--- config.mk ---
export PLATFORM = asap7
export DESIGN_NAME = decode_stage_pipe_flat
export DESIGN_NICKNAME = d
export VERILOG_FILES = /design/src/rtl/decode_stage_pipe_if.sv /design/src/rtl/decode_stage_pipe.sv /design/src/flat_wrapper.sv
export SDC_FILE = /design/constraint.sdc
export NUM_CORES = 2
export LEC_CHECK = 0
export BUFFER_PORTS_ARGS = -buffer_cell BUFx2_ASAP7_75t_R
export CORE_ASPECT_RATIO = 1.25
export CORE_MARGIN = 3
export CORE_UTILIZATION = 45
export CORNER = BC
export DETAILED_ROUTE_END_ITERATION = 7
export GPL_TIMING_DRIVEN = 0
export SYNTH_ARGS = -nofsm -noshare
export SYNTH_HDL_FRONTEND = slang
export SYNTH_SLANG_ARGS = --single-unit
--- constraint.sdc ---
# times in ps, capacitances in fF
create_clock -name clk -period 2630 [get_ports clk]
set_clock_uncertainty 15 [all_clocks]
set_input_delay 131.5 -clock clk [delete_from_list [all_inputs] [get_ports clk]]
set_output_delay 131.5 -clock clk [all_outputs]
set_load 1 [all_outputs]
--- src/rtl/decode_stage_pipe_if.sv ---
// Decode-stage bundle: every signal between the hazard/writeback logic and the
// decode stage, apart from clock and reset.
//   slave  : decode stage side (takes D/W/hazard inputs, drives D and E outputs)
//   master : driving side (drives D/W/hazard inputs, observes D and E outputs)
// Signals:
//   inst_D, valid_D, imm_mode_D         instruction in D, its valid bit, imm mode
//   reg_write_W, reg_id_W, result_W     writeback port
//   hold_E, flush_E                     D/E register control from the hazard unit
//   rs_out_D, rt_out_D                  combinational bypassed operands
//   rs_out_E, rt_out_E, imm_E           registered operands and immediate
//   rs_id_E, rt_id_E, rd_id_E, valid_E  registered register fields and valid
interface decode_stage_pipe_if #(
  parameter int DATA_W = 32,
  parameter int NREGS  = 32
);
  localparam int AW = $clog2(NREGS);

  logic [31:0]       inst_D;
  logic              valid_D;
  logic [1:0]        imm_mode_D;
  logic              reg_write_W;
  logic [AW-1:0]     reg_id_W;
  logic [DATA_W-1:0] result_W;
  logic              hold_E;
  logic              flush_E;
  logic [DATA_W-1:0] rs_out_D;
  logic [DATA_W-1:0] rt_out_D;
  logic [DATA_W-1:0] rs_out_E;
  logic [DATA_W-1:0] rt_out_E;
  logic [DATA_W-1:0] imm_E;
  logic [4:0]        rs_id_E;
  logic [4:0]        rt_id_E;
  logic [4:0]        rd_id_E;
  logic              valid_E;

  modport slave (
    input  inst_D, valid_D, imm_mode_D, reg_write_W, reg_id_W, result_W,
           hold_E, flush_E,
    output rs_out_D, rt_out_D, rs_out_E, rt_out_E, imm_E,
           rs_id_E, rt_id_E, rd_id_E, valid_E
  );

  modport master (
    output inst_D, valid_D, imm_mode_D, reg_write_W, reg_id_W, result_W,
           hold_E, flush_E,
    input  rs_out_D, rt_out_D, rs_out_E, rt_out_E, imm_E,
           rs_id_E, rt_id_E, rd_id_E, valid_E
  );
endinterface

--- src/rtl/decode_stage_pipe.sv ---
// Decode stage of the pipelined MIPS core with its D/E pipeline register.
// Holds the architectural register file, bypasses a same-cycle writeback into
// the D operands, extends the immediate and registers everything into E.
// Ports:
//   clk    clock, all state updates on posedge
//   reset  asynchronous active-high reset; clears register file and E outputs
//   bus    decode_stage_pipe_if.slave (see interface header for the signals)
module decode_stage_pipe #(
  parameter int DATA_W   = 32,
  parameter int NREGS    = 32,
  parameter int ZERO_REG = 1
) (
  input  logic                 clk,
  input  logic                 reset,
  decode_stage_pipe_if.slave   bus
);
  localparam int AW = $clog2(NREGS);
  localparam bit ZR = (ZERO_REG != 0);

  // Instruction fields
  logic [4:0]    rs_fld, rt_fld, rd_fld;
  logic [15:0]   imm_fld;
  logic [AW-1:0] rs_idx, rt_idx;
  logic          unused_opcode;

  assign rs_fld        = bus.inst_D[25:21];
  assign rt_fld        = bus.inst_D[20:16];
  assign rd_fld        = bus.inst_D[15:11];
  assign imm_fld       = bus.inst_D[15:0];
  assign rs_idx        = rs_fld[AW-1:0];
  assign rt_idx        = rt_fld[AW-1:0];
  assign unused_opcode = ^bus.inst_D[31:26];

  // Register file
  logic [DATA_W-1:0] regs_q [NREGS];
  logic [NREGS-1:0]  wr_en;

  genvar gi;
  generate
    for (gi = 0; gi < NREGS; gi++) begin : g_wr_en
      // Register 0 is hard-wired to zero when ZR is set, so it never loads.
      assign wr_en[gi] = bus.reg_write_W && (bus.reg_id_W == AW'(gi)) &&
                         !(ZR && gi == 0);
    end
  endgenerate

  always_ff @(posedge clk or posedge reset) begin
    if (reset) begin
      for (int i = 0; i < NREGS; i++) regs_q[i] <= '0;
    end else begin
      for (int i = 0; i < NREGS; i++)
        if (wr_en[i]) regs_q[i] <= bus.result_W;
    end
  end

  // Read with write-through: a live W write to the same index wins over the
  // array, so D never sees a stale value and no W->D hazard exists.
  logic rs_zero, rt_zero, rs_live, rt_live;
  logic [DATA_W-1:0] rs_val, rt_val;

  assign rs_zero = ZR && (rs_idx == '0);
  assign rt_zero = ZR && (rt_idx == '0);
  assign rs_live = bus.reg_write_W && (bus.reg_id_W == rs_idx) && !rs_zero;
  assign rt_live = bus.reg_write_W && (bus.reg_id_W == rt_idx) && !rt_zero;
  assign rs_val  = rs_zero ? '0 : (rs_live ? bus.result_W : regs_q[rs_idx]);
  assign rt_val  = rt_zero ? '0 : (rt_live ? bus.result_W : regs_q[rt_idx]);

  assign bus.rs_out_D = rs_val;
  assign bus.rt_out_D = rt_val;

  // Immediate extension. Replication counts are kept >= 1 so DATA_W == 32
  // does not produce a zero-width replication.
  logic [31:0]       upper32;
  logic [DATA_W-1:0] imm_ext;

  assign upper32 = {imm_fld, 16'h0000};

  always_comb begin
    imm_ext = {{(DATA_W-15){imm_fld[15]}}, imm_fld[14:0]};
    case (bus.imm_mode_D)
      2'b01:   imm_ext = {{(DATA_W-16){1'b0}}, imm_fld};
      2'b10:   imm_ext = {{(DATA_W-31){upper32[31]}}, upper32[30:0]};
      default: imm_ext = {{(DATA_W-15){imm_fld[15]}}, imm_fld[14:0]};
    endcase
  end

  // D/E register
  logic [DATA_W-1:0] rs_out_q, rs_out_d, rt_out_q, rt_out_d, imm_q, imm_d;
  logic [4:0]        rs_id_q, rs_id_d, rt_id_q, rt_id_d, rd_id_q, rd_id_d;
  logic              valid_q, valid_d;
  logic [AW-1:0]     rs_held_idx, rt_held_idx;
  logic              rs_held_live, rt_held_live;

  // While held, the E operands track W writes to their own registers so a long
  // stall cannot leave them stale.
  assign rs_held_idx  = rs_id_q[AW-1:0];
  assign rt_held_idx  = rt_id_q[AW-1:0];
  assign rs_held_live = bus.reg_write_W && (bus.reg_id_W == rs_held_idx) &&
                        !(ZR && rs_held_idx == '0);
  assign rt_held_live = bus.reg_write_W && (bus.reg_id_W == rt_held_idx) &&
                        !(ZR && rt_held_idx == '0);

  always_comb begin
    rs_out_d = rs_out_q;
    rt_out_d = rt_out_q;
    imm_d    = imm_q;
    rs_id_d  = rs_id_q;
    rt_id_d  = rt_id_q;
    rd_id_d  = rd_id_q;
    valid_d  = valid_q;
    if (bus.flush_E) begin
      rs_out_d = '0;
      rt_out_d = '0;
      imm_d    = '0;
      rs_id_d  = '0;
      rt_id_d  = '0;
      rd_id_d  = '0;
      valid_d  = 1'b0;
    end else if (bus.hold_E) begin
      if (rs_held_live) rs_out_d = bus.result_W;
      if (rt_held_live) rt_out_d = bus.result_W;
    end else begin
      // Bubbles are captured too; valid_E marks them.
      rs_out_d = rs_val;
      rt_out_d = rt_val;
      imm_d    = imm_ext;
      rs_id_d  = rs_fld;
      rt_id_d  = rt_fld;
      rd_id_d  = rd_fld;
      valid_d  = bus.valid_D;
    end
  end

  always_ff @(posedge clk or posedge reset) begin
    if (reset) begin
      rs_out_q <= '0;
      rt_out_q <= '0;
      imm_q    <= '0;
      rs_id_q  <= '0;
      rt_id_q  <= '0;
      rd_id_q  <= '0;
      valid_q  <= 1'b0;
    end else begin
      rs_out_q <= rs_out_d;
      rt_out_q <= rt_out_d;
      imm_q    <= imm_d;
      rs_id_q  <= rs_id_d;
      rt_id_q  <= rt_id_d;
      rd_id_q  <= rd_id_d;
      valid_q  <= valid_d;
    end
  end

  assign bus.rs_out_E = rs_out_q;
  assign bus.rt_out_E = rt_out_q;
  assign bus.imm_E    = imm_q;
  assign bus.rs_id_E  = rs_id_q;
  assign bus.rt_id_E  = rt_id_q;
  assign bus.rd_id_E  = rd_id_q;
  assign bus.valid_E  = valid_q;
endmodule

--- src/flat_wrapper.sv ---
// flat-port wrapper written by rule: the top's interface ports become plain ports
module decode_stage_pipe_flat 
#(
  parameter int DATA_W   = 32,
  parameter int NREGS    = 32,
  parameter int ZERO_REG = 1
)
  (clk, reset, bus_inst_D, bus_valid_D, bus_imm_mode_D, bus_reg_write_W, bus_reg_id_W, bus_result_W, bus_hold_E, bus_flush_E, bus_rs_out_D, bus_rt_out_D, bus_rs_out_E, bus_rt_out_E, bus_imm_E, bus_rs_id_E, bus_rt_id_E, bus_rd_id_E, bus_valid_E);
  decode_stage_pipe_if #(.DATA_W(DATA_W), .NREGS(NREGS)) bus_i ();
  input  logic clk;
  input  logic reset;
  input wire logic [$bits(bus_i.inst_D)-1:0] bus_inst_D;
  input wire logic [$bits(bus_i.valid_D)-1:0] bus_valid_D;
  input wire logic [$bits(bus_i.imm_mode_D)-1:0] bus_imm_mode_D;
  input wire logic [$bits(bus_i.reg_write_W)-1:0] bus_reg_write_W;
  input wire logic [$bits(bus_i.reg_id_W)-1:0] bus_reg_id_W;
  input wire logic [$bits(bus_i.result_W)-1:0] bus_result_W;
  input wire logic [$bits(bus_i.hold_E)-1:0] bus_hold_E;
  input wire logic [$bits(bus_i.flush_E)-1:0] bus_flush_E;
  output wire logic [$bits(bus_i.rs_out_D)-1:0] bus_rs_out_D;
  output wire logic [$bits(bus_i.rt_out_D)-1:0] bus_rt_out_D;
  output wire logic [$bits(bus_i.rs_out_E)-1:0] bus_rs_out_E;
  output wire logic [$bits(bus_i.rt_out_E)-1:0] bus_rt_out_E;
  output wire logic [$bits(bus_i.imm_E)-1:0] bus_imm_E;
  output wire logic [$bits(bus_i.rs_id_E)-1:0] bus_rs_id_E;
  output wire logic [$bits(bus_i.rt_id_E)-1:0] bus_rt_id_E;
  output wire logic [$bits(bus_i.rd_id_E)-1:0] bus_rd_id_E;
  output wire logic [$bits(bus_i.valid_E)-1:0] bus_valid_E;
  assign bus_i.inst_D = bus_inst_D;
  assign bus_i.valid_D = bus_valid_D;
  assign bus_i.imm_mode_D = bus_imm_mode_D;
  assign bus_i.reg_write_W = bus_reg_write_W;
  assign bus_i.reg_id_W = bus_reg_id_W;
  assign bus_i.result_W = bus_result_W;
  assign bus_i.hold_E = bus_hold_E;
  assign bus_i.flush_E = bus_flush_E;
  assign bus_rs_out_D = bus_i.rs_out_D;
  assign bus_rt_out_D = bus_i.rt_out_D;
  assign bus_rs_out_E = bus_i.rs_out_E;
  assign bus_rt_out_E = bus_i.rt_out_E;
  assign bus_imm_E = bus_i.imm_E;
  assign bus_rs_id_E = bus_i.rs_id_E;
  assign bus_rt_id_E = bus_i.rt_id_E;
  assign bus_rd_id_E = bus_i.rd_id_E;
  assign bus_valid_E = bus_i.valid_E;
  decode_stage_pipe #(.DATA_W(DATA_W), .NREGS(NREGS), .ZERO_REG(ZERO_REG)) u_core (.clk(clk), .reset(reset), .bus(bus_i));
endmodule
==> flow_metrics.tcl <==
set metrics [dict create \
    status "finished, final reports clean" \
    drt_iter0_drc 3112 \
    routedLengthm2_um 13500 \
    ys_warn_count 1 \
    avgSynthCellArea_sq_um 0.135 \
    hold_ws_ps 24.0 \
    placedCellCount 9340 \
    gp_congestion 0.772 \
    clkTransAtPathRegs_ps 13 \
    hold_buffers 0 \
    wl_m4_um 10100 \
    drcViolationCount 0 \
    insertion_delay_ps 91 \
    stdcell_count 9443 \
    grt_pass1_vias 74092 \
    ios 253 \
    cts_made_buffers 57 \
    period_share 0.243 \
    rsz0062_at_grt "false" \
    dieArea_sq_mm 0.00285 \
    die_w_um 48.3 \
    hold_path_class "flop to flop" \
    postLayoutCoreUtil 0.506 \
    ir_worst_vdd_mv 1.05 \
    tns_ps 0 \
    end_kind "output pin" \
    io_buffers 232 \
    cts_num_sinks 1104 \
    synth_seq_cells 1104 \
    cts-root-buf "BUFx16f" \
    dp.final_hpwl_um 41500 \
    final_common_cell "NAND2x1" \
    drive_gt1_frac 0.366 \
    viasPerCell 10.1 \
    worst-path-max-fanout 10 \
    clockBufferDepth 3 \
    diodes 0 \
    reg2regPathDepth 7 \
    ctsHtreeMaxLevel 2 \
    ys_types 35 \
    fin_nets 8988 \
    track_usage 0.215 \
    dr.pass1.iters 6 \
    postCtsSetupBuffers 0 \
    synth_area_sq_mm 0.00101 \
    p_leak_nw 599 \
    synthArstFlopShare 1.00 \
    syn_inst 7496 \
    fin_ws_ps 1990 \
    placed_area_sq_mm 0.00109 \
    grt_pass1_wl_um 67300 \
    synth_ff_type "DFFASRHQNx1" \
    cp_data_required_time_ps 2484 \
    coreArea_sq_mm 0.00223 \
    timing_hold_violations_final 0 \
    final.fill_count 12055 \
    rr_startpoint "u_core.bus.rs_id_E[4]" \
    die_h_um 58.9 \
    grt_max_degree 62 \
    crit_path_start "bus_inst_D[17]" \
    path_class "input pin to output pin" \
    cts_tree "done" \
    cp-start-kind "input pin" \
    final.min_clock_period_ps 640 \
    wl_m3_um 24900 \
    pre_cts_ws_ps 2014 \
    drt_wl_total_um 54000 \
    powerDensity_mw_per_mm2 1930 \
    fin_area_sq_mm 0.00113 \
    detail_route.wl_per_cell_um 5.72 \
    max-slew-margin-rel 0.477 \
    setup_viol 0 \
    cts_resized 0 \
    min_from "u_core.bus.imm_E[22]" \
    p_total_mw 2.18 \
    grt_overflow 0 \
    row_count 195 \
    max_cap_viol_count 0 \
    hold_depth 1 \
    postRouteAntennaNets 0 \
    worstPathArrival_ps 493 \
    synth-seq-area-share 0.415 \
    initial_core_util 0.453 \
    layout_common_cells "1255 x NAND2x1, 1104 x DFFASRHQNx1, 1104 x TIEHIx1, 1055 x OA21x2, 941 x BUFx2" \
    vias 95474 \
    tightest_slew_ps 167 \
    final_max_slew_viol_count 0 \
    max_clock_freq_mhz 1560 \
    area_growth_pct 11.7 \
]
==> report_power, final <==
part,internal (mW),switching (mW),leakage (nW)
Combinational,0.366,0.356,433
Clock,0.337,0.248,31.4
Sequential,0.735,0.136,135
Total,1.44,0.740,599
==> routing by layer <==
layer  track usage  part of all wire
M7         0.00258            0.0015
M6        0.000473            0.0037
M5           0.121             0.097
M4           0.132              0.19
M3           0.427              0.46
M2           0.379              0.25
==> final timing paths <==
check / slack, ps / endpoint
min in group asynchronous: 48 / u_core.bus.imm_E[17]
min reg2reg: 24 / u_core.bus.imm_E[22]
max in group asynchronous: 2229 / u_core.regs_q[180]
max: 1990 / bus_rt_out_D[25]
min: 24 / u_core.bus.imm_E[22]
max reg2reg: 2345 / u_core.bus.rs_out_E[22]
==> synth_stat cells (4+ instances only) <==
| cell type | instances | area [sq um] |
|---|---|---|
| NAND2x1 | 1255 | 110 |
| DFFASRHQNx1 | 1104 | 419 |
| OA21x2 | 1055 | 108 |
| AO21x1 | 907 | 79.3 |
| BUFx2 | 707 | 51.5 |
| OA211x2 | 558 | 65.1 |
| INVx1 | 545 | 23.8 |
| AND2x2 | 471 | 41.2 |
| OR3x1 | 145 | 12.7 |
| AO221x1 | 139 | 20.3 |
| AOI22x1 | 128 | 18.7 |
| NOR2x1 | 106 | 9.27 |
| AOI221x1 | 72 | 14.7 |
| BUFx3 | 49 | 4.29 |
| AO32x1 | 40 | 4.67 |
| OR4x1 | 39 | 3.98 |
| AND3x1 | 29 | 2.54 |
| AO222x2 | 27 | 4.72 |
| AO22x1 | 27 | 3.54 |
| OAI21x1 | 20 | 2.33 |
| XNOR2x2 | 16 | 2.57 |
| AND4x1 | 9 | 0.919 |
| BUFx6f | 9 | 1.31 |
| OA33x2 | 8 | 1.17 |
| AOI21x1 | 6 | 0.700 |
| BUFx4f | 6 | 0.700 |
| OR5x1 | 4 | 0.467 |
==> worst max-delay path: stages <==
cell and delay (ps):
BUFx2 14, BUFx3 28, AND2x2 36, BUFx2 40, BUFx2 49, AOI221x1 41
AO221x1 38, OA211x2 38, AO21x1 18, BUFx2 17
==> sequential cells by signal (all words and copies together), names as in the netlist <==
name	count
u_core.regs_q	992
u_core.bus.imm_E	32
u_core.bus.rs_out_E	32
u_core.bus.rt_out_E	32
u_core.bus.rd_id_E	5
u_core.bus.rs_id_E	5
u_core.bus.rt_id_E	5
u_core.bus.valid_E	1
==> final cells by class <==
cell class	count	area, sq um	area share
repair buffers	253	23.6	0.0210
plain buffers	774	58.6	0.0520
tie cells	1104	48.3	0.0429
well taps	488	14.2	0.0126
multi-input cells	5068	507	0.450
inverters	549	24.1	0.0214
flip-flops and latches	1104	419	0.371
clock buffers	80	29.0	0.0258
clock inverters	23	2.74	0.00243
==> kinds of logic after synthesis <==
logic type / Yosys count / share of synthesized area
buffers and inverters: 1323 / 0.0820
other: 1 / 0.0000434
AOI/OAI and AO/OA: 2991 / 0.321
and+or+nand+nor: 2061 / 0.180
xor gates and xnor gates: 16 / 0.00254
DFF: 1104 / 0.415
No activity file was read; power rests on OpenSTA's default activity.
